### config.mk
export PLATFORM = ihp-sg13g2
export DESIGN_NAME = calibration_scan_sequencer
export DESIGN_NICKNAME = d
export VERILOG_FILES = /design/src/rtl/calib_pkg.sv /design/src/rtl/sync_edge_counter.sv /design/src/rtl/calibration_scan_sequencer.sv
export SDC_FILE = /design/constraint.sdc
export NUM_CORES = 1
export LEC_CHECK = 0
export ABC_AREA = 1
export BUFFER_PORTS_ARGS = -buffer_cell sg13g2_buf_2
export CAP_MARGIN = 20
export CORE_ASPECT_RATIO = 0.75
export CORE_UTILIZATION = 54
export CTS_CLUSTER_SIZE = 6
export DETAILED_ROUTE_END_ITERATION = 6
export PLACE_DENSITY_LB_ADDON = 0.12
export SYNTH_ARGS = -nofsm -noshare
export SYNTH_HDL_FRONTEND = slang
export SYNTH_HIERARCHICAL = 1
export SYNTH_SLANG_ARGS = --single-unit
export TNS_END_PERCENT = 5
### constraint.sdc
create_clock -name Clk -period 2.3 [get_ports Clk]
set_input_delay 0.23 -clock Clk [delete_from_list [all_inputs] [get_ports Clk]]
set_output_delay 0.23 -clock Clk [all_outputs]
set_load 0.01 [all_outputs]
### src/rtl/calib_pkg.sv
// Shared state encoding, widths and helpers for the calibration scan sequencer.
package calib_pkg;

    localparam int DAC_CODE_W  = 12;
    localparam int SWITCH_W    = 2;
    localparam int PULSE_CNT_W = 16;

    typedef enum logic [2:0] {
        IDLE,
        LOAD,
        WAIT_DONE,
        SETTLE,
        PULSE,
        NEXT,
        DONE
    } scanState_t;

    // A programmed pulse count of zero still runs one SyncClock edge per step.
    function automatic logic [PULSE_CNT_W-1:0] atLeastOne(input logic [PULSE_CNT_W-1:0] n);
        return (n == '0) ? PULSE_CNT_W'(1) : n;
    endfunction

endpackage

### src/rtl/sync_edge_counter.sv
// Registers the free-running SyncClock into Clk, detects its rising edges and
// counts them while enabled, up to a programmed target.
module sync_edge_counter
    import calib_pkg::*;
(
    input  logic                   Clk,
    input  logic                   reset,
    input  logic                   SyncClock,
    input  logic                   Clear,
    input  logic                   Enable,
    input  logic [PULSE_CNT_W-1:0] Target,
    output logic                   CountReached
);

    logic                   syncClk_p0;
    logic                   syncClk_p1;
    logic                   syncRise;
    logic [PULSE_CNT_W-1:0] edgeCount;

    assign syncRise     = syncClk_p0 & ~syncClk_p1;
    assign CountReached = (edgeCount == Target);

    always_ff @(posedge Clk) begin
        if (reset) begin
            syncClk_p0 <= 1'b0;
            syncClk_p1 <= 1'b0;
            edgeCount  <= '0;
        end else begin
            // p0: single capture of SyncClock, p1: previous sample for edge detect
            syncClk_p0 <= SyncClock;
            syncClk_p1 <= syncClk_p0;
            if (Clear) begin
                edgeCount <= '0;
            end else if (Enable && syncRise && !CountReached) begin
                edgeCount <= edgeCount + PULSE_CNT_W'(1);
            end
        end
    end

endmodule

### src/rtl/calibration_scan_sequencer.sv
// Steps the TLV5618 DAC code from start to stop, settling and pulsing the injection
// switchers at each step. Optional DAC load timeout: define DAC_LOAD_TIMEOUT_EN.
module calibration_scan_sequencer
    import calib_pkg::*;
#(
    parameter int SETTLE_W       = 16,
    parameter int TIMEOUT_CYCLES = 4096
) (
    input  logic                   Clk,
    input  logic                   reset,
    input  logic                   ScanStart,
    input  logic                   ScanAbort,
    input  logic [DAC_CODE_W-1:0]  DacStartValue,
    input  logic [DAC_CODE_W-1:0]  DacStopValue,
    input  logic [DAC_CODE_W-1:0]  DacStep,
    input  logic [1:0]             DacTarget,
    input  logic [SETTLE_W-1:0]    SettleCycles,
    input  logic [PULSE_CNT_W-1:0] PulsesPerStep,
    input  logic [SWITCH_W-1:0]    ChannelSelect,
    input  logic                   SyncClock,
    input  logic                   DacLoadDone,
    output logic [DAC_CODE_W-1:0]  Dac1Data,
    output logic [DAC_CODE_W-1:0]  Dac2Data,
    output logic [1:0]             LoadDacSelect,
    output logic                   DacLoad,
    output logic [SWITCH_W-1:0]    SwitcherSelect,
    output logic [DAC_CODE_W-1:0]  StepIndex,
    output logic                   StepValid,
    output logic                   ScanBusy,
    output logic                   ScanDone,
    output logic                   ScanError
);

`ifdef DAC_LOAD_TIMEOUT_EN
    localparam bit TimeoutEn = 1'b1;
`else
    localparam bit TimeoutEn = 1'b0;
`endif
    localparam int TIMEOUT_W = $clog2(TIMEOUT_CYCLES + 1);

    scanState_t             state;
    logic [DAC_CODE_W-1:0]  curCode;
    logic [DAC_CODE_W-1:0]  cfgStop;
    logic [DAC_CODE_W-1:0]  cfgStep;
    logic [SETTLE_W-1:0]    cfgSettle;
    logic [SWITCH_W-1:0]    cfgChan;
    logic [PULSE_CNT_W-1:0] cfgPulses;
    logic [SETTLE_W-1:0]    settleCnt;
    logic [TIMEOUT_W-1:0]   timeoutCnt;
    logic [DAC_CODE_W-1:0]  nextCode;
    logic                   lastStep;
    logic                   timeoutHit;
    logic                   pulseClear;
    logic                   pulseEnable;
    logic                   pulseReached;

    // The scan ends when the next code would overflow 12 bits or pass the stop code.
    function automatic logic scanFinished(input logic [DAC_CODE_W-1:0] cur,
                                          input logic [DAC_CODE_W-1:0] step,
                                          input logic [DAC_CODE_W-1:0] stop);
        logic [DAC_CODE_W:0] sum;
        sum = {1'b0, cur} + {1'b0, step};
        return (step == '0) || sum[DAC_CODE_W] || (sum[DAC_CODE_W-1:0] > stop);
    endfunction

    assign nextCode    = curCode + cfgStep;
    assign lastStep    = scanFinished(curCode, cfgStep, cfgStop);
    assign timeoutHit  = TimeoutEn && !DacLoadDone &&
                         (timeoutCnt == TIMEOUT_W'(TIMEOUT_CYCLES - 1));
    assign pulseClear  = (state != PULSE);
    assign pulseEnable = (state == PULSE);
    assign Dac2Data    = Dac1Data;

    sync_edge_counter uEdgeCounter (
        .Clk          (Clk),
        .reset        (reset),
        .SyncClock    (SyncClock),
        .Clear        (pulseClear),
        .Enable       (pulseEnable),
        .Target       (cfgPulses),
        .CountReached (pulseReached)
    );

    always_ff @(posedge Clk) begin
        if (reset) begin
            state          <= IDLE;
            Dac1Data       <= '0;
            LoadDacSelect  <= '0;
            DacLoad        <= 1'b0;
            SwitcherSelect <= '0;
            StepIndex      <= '0;
            StepValid      <= 1'b0;
            ScanBusy       <= 1'b0;
            ScanDone       <= 1'b0;
            ScanError      <= 1'b0;
        end else begin
            DacLoad   <= 1'b0;
            StepValid <= 1'b0;
            ScanDone  <= 1'b0;
            if (state != IDLE && ScanAbort) begin
                state          <= IDLE;
                SwitcherSelect <= '0;
                ScanBusy       <= 1'b0;
            end else begin
                case (state)
                    IDLE: begin
                        if (ScanStart && !ScanAbort) begin
                            curCode       <= DacStartValue;
                            cfgStop       <= DacStopValue;
                            cfgStep       <= DacStep;
                            cfgSettle     <= SettleCycles;
                            cfgChan       <= ChannelSelect;
                            cfgPulses     <= atLeastOne(PulsesPerStep);
                            LoadDacSelect <= DacTarget;
                            Dac1Data      <= DacStartValue;
                            DacLoad       <= 1'b1;
                            StepIndex     <= '0;
                            ScanBusy      <= 1'b1;
                            ScanError     <= 1'b0;
                            state         <= LOAD;
                        end
                    end
                    LOAD: begin
                        settleCnt  <= '0;
                        timeoutCnt <= '0;
                        state      <= DacLoadDone ? SETTLE : WAIT_DONE;
                    end
                    WAIT_DONE: begin
                        if (DacLoadDone) begin
                            settleCnt <= '0;
                            state     <= SETTLE;
                        end else if (timeoutHit) begin
                            ScanError      <= 1'b1;
                            SwitcherSelect <= '0;
                            ScanBusy       <= 1'b0;
                            state          <= IDLE;
                        end else begin
                            timeoutCnt <= timeoutCnt + TIMEOUT_W'(1);
                        end
                    end
                    SETTLE: begin
                        if (settleCnt == cfgSettle) begin
                            SwitcherSelect <= cfgChan;
                            state          <= PULSE;
                        end else begin
                            settleCnt <= settleCnt + SETTLE_W'(1);
                        end
                    end
                    PULSE: begin
                        if (pulseReached) begin
                            SwitcherSelect <= '0;
                            StepValid      <= 1'b1;
                            state          <= NEXT;
                        end
                    end
                    NEXT: begin
                        if (lastStep) begin
                            ScanDone <= 1'b1;
                            state    <= DONE;
                        end else begin
                            curCode   <= nextCode;
                            Dac1Data  <= nextCode;
                            DacLoad   <= 1'b1;
                            StepIndex <= StepIndex + DAC_CODE_W'(1);
                            state     <= LOAD;
                        end
                    end
                    DONE: begin
                        ScanBusy <= 1'b0;
                        state    <= IDLE;
                    end
                    default: begin
                        SwitcherSelect <= '0;
                        ScanBusy       <= 1'b0;
                        state          <= IDLE;
                    end
                endcase
            end
        end
    end

endmodule

==> flow_summary.ini, run 1 <==
[outcome]
status = finished with violations
violations = fanout limit

[timing]
layout_setup_ws_ns = 0.0619
tns_ns = 0
hold_viol = 0
finalMaxSlewViolations = 0
max_freq_mhz = 447
setup_viol = 0
rsz0062_at_grt = yes
finalCritPeriodShare = 0.973
fin_skew_ns = 0.00508
tightest_slew_ns = 0.435
finalCriticalPeriod_ns = 2.24
slew_headroom = 0.826
fanout_violations = 1

[grt]
grt_max_degree = 17
grt-ovfl-total = 0
grt_pass1_wl_mm = 41.0
grt_usage = 0.0936
antenna_found_initial = 0
grt_pass1_vias = 6549

[pwr]
ir_drop_v = 0.0158
p_leak_nw = 525
p_total_w = 0.0102
power.density_nw_per_um2 = 587

[drt]
ant_nets = 0
wl_mm = 25.9
wl_metal2_mm = 13.6
via_per_inst = 5.24
drtIter0Drc = 307
post-route-drc-count = 0
dr.max_layer_used = Metal4
via_count = 6332
dr_wl_metal4_um = 548
metal3_length_mm = 11.7
drt-pass1-iter-count = 4
wire_per_inst_um = 21.4

[worst_setup_path]
r2r_slack_ns = 0.06
crit_path_frequent_cell = nand2_2
criticalPathCategory = reg -> reg
crit_path_start_kind = flop
max_stage_delay_ns = 0.20
endpoint_kind = flop
crit_fanout = 8
worstPathArrival_ns = 2.48
slowest_stage = dfrbpq_2
cp_num_buf_inv = 1
cp_cell_sequence = nand2_2 > o21ai_1 > nand2_2 > nand3_1 > nand3_1 > nand2_2 > nand2_2 > nand2_2 > nand3_1 > nand2b_2 > nand3_1 > nand2_1 > nand2_2 > xnor2_1 > nor2_1 > nor2_2 > nand2_2 > nand2_2 > buf_1 > nand4_1 > nand2_1
required_ns = 2.54
crit_family = simple AND/OR/NAND/NOR gates

[yosys]
synth_top_area_cell = dfrbpq_1
synth_compound_area_frac = 0.0722
synth_comb_area_leader = simple AND/OR/NAND/NOR gates
yosysMostFrequentCell = nand2_1
synth_seq_cells = 139
syn_area_per_cell_sq_um = 15.4
synthFlopType = dfrbpq_1
synth_seq_area_share = 0.502
synth_common_cells = nand2_1 (164), dfrbpq_1 (139), nor2_1 (94), inv_1 (87), a21oi_1 (70)
yosysWarnings = 4
synth.mux.area_fraction = 0.0602
yosys.area_share.simple = 0.248
yosys-top-cells-area = dfrbpq_1 (50%), nand2_1 (8.8%), mux2_1 (6.0%)
synthCells = 882
synth.distinct_cells = 34
syn_area_sq_um = 13600
synth-xor-area-share = 0.0514
synth_top_area_frac = 0.502

[final_layout]
utilization = 0.716
n_antenna_cell = 0
nNetsFinal = 1277
syn2layout_area_growth_pct = 27.4
drive_gt1_frac = 0.174

[cts]
clkTransAtPathRegs_ns = 0.03
clock_sinks = 139
htreeDepth = 5
tritoncts = built
root_buffer = buf_8
clk-insertion-delay-late_ns = 0.36
cts_max_path_buffers = 3
cts_buffers = 49

[die]
ios = 123
dieArea_sq_um = 37600
row_count = 35
die_w_um = 218
nWellTaps = 0
initial_utilization = 0.562
core_area_sq_um = 24100
die_h_um = 172

[place]
place.port_buffers = 121
preCtsSetupSlack_ns = 0.0428
hpwl_mm = 20.1
gp_congestion = 0.512

[job]
maxCapViolCount = 0

[hold_path]
hold_class = in -> reg
## worst paths after layout
check                                          start                                 end  cells after the start
setup / recovery                curCode[0]$_DFFE_PP_            Dac1Data[9]$_SDFFE_PP0P_                     21
hold / removal                       SettleCycles[4]              cfgSettle[4]$_DFFE_PP_                      3
setup reg to reg                curCode[0]$_DFFE_PP_            Dac1Data[9]$_SDFFE_PP0P_                     21
hold reg to reg   uEdgeCounter/syncClk_p0$_SDFF_PP0_  uEdgeCounter/syncClk_p1$_SDFF_PP0_                      2
## cell usage in the layout, fill, tap and decap left out, drive strengths merged
master,Yosys,routed
buf,43,220
nand2,177,177
tiehi,2,139
dfrbpq,139,139
inv,89,100
nor2,97,97
a21oi,72,72
nand3,49,49
mux2,45,45
xnor2,26,26
o21ai,25,25
nand4,23,23
xor2,22,22
nor3,17,17
nor2b,15,15
nand2b,15,15
nor4,12,12
a22oi,7,7
and2,3,3
a21o,1,1
or2,1,1
and3,1,1
tielo,1,1
dlygate4sd3,0,1
## through the flow
stage          area (sq um)  cells  hold WS, ns
3_5_place_dp          15600   1142        0.264
5_1_grt               17300   1208       0.0196
4_1_cts               17200   1202      0.00192
3_3_place_gp          15600   1142        0.259
2_1_floorplan         14600   1019        0.248
6_report              17300   1208       0.0422
## repair_timing
action | in CTS | in global routing
setup buffers | 0 | 5
endpoints found under the setup margin | 0 | 42
hold endpoints to repair | 0 | 1
hold buffers | 0 | 1
gates resized for setup | 0 | 20
## worst reg2reg max path, stage delays in order (launching register included)
cell and delay (ns):
dfrbpq_2 0.20, nand2_2 0.06, o21ai_1 0.15, nand2_2 0.08, nand3_1 0.06, nand3_1 0.11, nand2_2 0.06, nand2_2 0.06
nand2_2 0.04, nand3_1 0.15, nand2b_2 0.06, nand3_1 0.10, nand2_1 0.07, nand2_2 0.06, xnor2_1 0.15, nor2_1 0.09
nor2_2 0.07, nand2_2 0.07, nand2_2 0.08, buf_1 0.16, nand4_1 0.17, nand2_1 0.07
## registers in the layout, indices dropped and copies added (netlist names), 2 cells and up
| signal | flops |
|---|---|
| cfgPulses | 16 |
| cfgSettle | 16 |
| settleCnt | 16 |
| uEdgeCounter/edgeCount | 16 |
| Dac1Data | 12 |
| StepIndex | 12 |
| cfgStep | 12 |
| cfgStop | 12 |
| curCode | 12 |
| state | 3 |
| LoadDacSelect | 2 |
| SwitcherSelect | 2 |
| cfgChan | 2 |
## metal layers
| layer | track usage | vias up |
|---|---|---|
| Metal1 | - | 3481 |
| Metal2 | 0.230 | 2736 |
| Metal3 | 0.154 | 115 |
| Metal4 | 0.000487 | 0 |
| Metal5 | 0 | - |
## kinds of logic (layout without fill, tap and decap cells)
group           after synthesis  after routing
simple gates                410            410
buf+inv                     132            321
compound gates              105            105
mux                          45             45
flops                       139            139
xor+xnor                     48             48
other cells                   3            140
## cell type report
type | instances | area [sq um]
Inverter | 89 | 494
Sequential cell | 139 | 6820
Fill cell | 1197 | 6850
Timing Repair Buffer | 172 | 1520
Tie cell | 140 | 1020
Multi-Input combinational cell | 608 | 5870
Clock inverter | 11 | 59.9
Clock buffer | 49 | 1500
## power by group
part | internal, W | switching (W) | total, W
combinational | 0.00112 | 0.00143 | 0.00255
clock | 0.00207 | 0.000886 | 0.00296
sequential | 0.00428 | 0.000367 | 0.00465
total | 0.00747 | 0.00268 | 0.0102
No activity file was read; power rests on OpenSTA's default activity.
==> run 2, diff against run 1 <==
Settings changed: REMOVE_ABC_BUFFERS from default to 1.
==> run 2 against run 1 <==
  * Critical path depth is 2 higher
  * Non-clock buffer count is 25 higher
  * Clock power hardly changed
  * Clock-buffer cell count stayed put
  * Maximum frequency is 3.0% lower
  * Largest cell class unchanged
  * The run ends with fanout limit, setup timing unresolved
  * Via count is 1.6% higher
  * Sequential power hardly changed
  * Combinational power is 11% higher
  * Setup slack worse by 0.069 ns
  * Wire length is 2.1% higher
==> flow_summary.ini, run 2 (synthesized netlist as in run 1, its figures left out) <==
[outcome]
status = finished with violations
violations = fanout limit, setup timing

[timing]
rsz0062_at_grt = yes
slew_headroom = 0.854
setup_viol = 3
fanout_violations = 1
layout_setup_ws_ns = -0.00686
fin_skew_ns = 0.00796
finalCriticalPeriod_ns = 2.31
hold_viol = 0
holdWs_ns = 0.0430
max_freq_mhz = 433
finalCritPeriodShare = 1.00
finalMaxSlewViolations = 0
tightest_slew_ns = 0.366
tns_ns = -0.0188

[drt]
dr_wl_metal4_um = 620
wl_metal2_mm = 13.4
wl_mm = 26.4
ant_nets = 0
wire_per_inst_um = 21.4
via_count = 6435
via_per_inst = 5.22
drtIter0Drc = 250
drt-pass1-iter-count = 4
metal3_length_mm = 12.4
post-route-drc-count = 0

[final_layout]
nNetsFinal = 1302
syn2layout_area_growth_pct = 29.8
n_antenna_cell = 0
stdcell_area_sq_um = 17600
final_common_cell = nand2_1
mostFrequentLayoutCells = nand2_1 (157), tiehi (139), dfrbpq_1 (135), buf_2 (127), inv_1 (97)
num-fill-cells = 1172
drive_gt1_frac = 0.188

[worst_setup_path]
critPathLaunch = curCode[2]$_DFFE_PP_
crit_path_frequent_cell = nand2_2
r2r_slack_ns = -0.007
crit_end = curCode[4]$_DFFE_PP_
required_ns = 2.54
cp_cell_sequence = xor2_1 > nand2_2 > nand3_1 > nand3_1 > nand2_2 > nand2_2 > nand2_2 > nand3_1 > buf_4 > nand2b_2 > nand3_1 > nand2_1 > nand2_2 > xnor2_1 > nor2_1 > nor2_1 > nand2_2 > nand2_2 > nand3_1 > buf_2 > buf_8 > nand2_1 > nand2_1
reg2reg_to = curCode[4]$_DFFE_PP_
criticalPathCategory = reg -> reg
slowest_stage = dfrbpq_1
worstPathArrival_ns = 2.55
max_stage_delay_ns = 0.20
r2r_start = curCode[2]$_DFFE_PP_
crit_path_start_kind = flop
crit_fanout = 8
endpoint_kind = flop
ff2ff_path_depth = 23

[place]
gp_congestion = 0.528
placed_cell_area_sq_um = 15600
place.port_buffers = 121
hpwl_mm = 20.7

[die]
initial_utilization = 0.562
dieArea_sq_um = 37600
die_w_um = 218
ios = 123
die_h_um = 172
core_area_sq_um = 24100
row_count = 35
nWellTaps = 0

[pwr]
power_frac_seq = 0.445
switching_share = 0.268
clkPwrFrac = 0.283
comb_power_share = 0.272
ir_drop_v = 0.0128
p_leak_nw = 512
p_total_w = 0.0104
internal_power_w = 0.00763
power.density_nw_per_um2 = 591
switchingPower_w = 0.00279

[grt]
antenna_found_initial = 0
grt-ovfl-total = 0
grt_pass1_wl_mm = 41.7
grt_pass1_vias = 6658
grt_usage = 0.0949
grt_max_degree = 17

[hold_path]
hold_class = in -> reg

[cts]
cts_buffers = 49
clock_sinks = 139
root_buffer = buf_8
clk-insertion-delay-late_ns = 0.36
clkTransAtPathRegs_ns = 0.03
tritoncts = built
htreeDepth = 5
cts_max_path_buffers = 3

[job]
maxCapViolCount = 0
-- run 2: layer usage --
metal   vias to the layer above  GRT usage  part of all wire
Metal1                     3532          -                 -
Metal2                     2812      0.228              0.51
Metal3                       91      0.159              0.47
Metal4                        0          0             0.023
Metal5                        -          0                 0
-- run 2: worst min path at each step --
stage / from / cells past startpoint / slack (ns) / endpoint
3_5_place_dp: uEdgeCounter/syncClk_p0$_SDFF_PP0_ / 2 / 0.27 / uEdgeCounter/syncClk_p1$_SDFF_PP0_
3_3_place_gp: uEdgeCounter/syncClk_p0$_SDFF_PP0_ / 2 / 0.27 / uEdgeCounter/syncClk_p1$_SDFF_PP0_
6_report: DacStopValue[0] / 3 / 0.04 / cfgStop[0]$_DFFE_PP_
4_1_cts: DacStopValue[0] / 3 / 0.01 / cfgStop[0]$_DFFE_PP_
2_1_floorplan: uEdgeCounter/syncClk_p0$_SDFF_PP0_ / 2 / 0.25 / uEdgeCounter/syncClk_p1$_SDFF_PP0_
5_1_grt: DacStopValue[6] / 3 / 0.01 / cfgStop[6]$_DFFE_PP_
-- run 2: power groups by stage --
stage	combinational [W]	sequential, W	clock (W)
floorplan	0.00191	0.00455	0
global placement	0.00246	0.00464	0
detailed placement	0.00253	0.00466	0
CTS	0.00259	0.00464	0.00297
global route	0.00317	0.00471	0.00310
finish	0.00283	0.00464	0.00294
-- run 2: per-stage QoR --
step / worst slack (ns) / std cells / util
after floorplan: -0.857 / 976 / -
after global placement: 0.0728 / 1145 / 0.648
after detailed placement: -0.0480 / 1145 / 0.648
after CTS: 0.00421 / 1207 / 0.715
after global routing: -0.163 / 1233 / 0.730
final: -0.00686 / 1233 / 0.730
-- run 2: repair_timing --
item,4_1_cts,5_1_grt
hold endpoints to repair,1,0
resized for setup,5,36
hold buffers,1,0
setup endpoints to repair,24,41
setup buffers,1,26
pin swaps,1,26
-- run 2: critical path, delay by kind of cell (launching register included) --
kind | cells | cell delay, ns
and+or+nand+nor | 18 | 1.32
xor gates and xnor gates | 2 | 0.34
buffers and inverters | 3 | 0.32
DFF | 1 | 0.20
-- run 2: cell type report --
| type | instances | area (sq um) | area share |
|---|---|---|---|
| clock buffers | 49 | 1500 | 0.0854 |
| repair buffers | 197 | 1790 | 0.102 |
| flip-flops and latches | 139 | 6820 | 0.387 |
| clock inverters | 11 | 59.9 | 0.00340 |
| inverters | 89 | 494 | 0.0280 |
| tie cells | 140 | 1020 | 0.0577 |
| multi-input cells | 608 | 5930 | 0.337 |
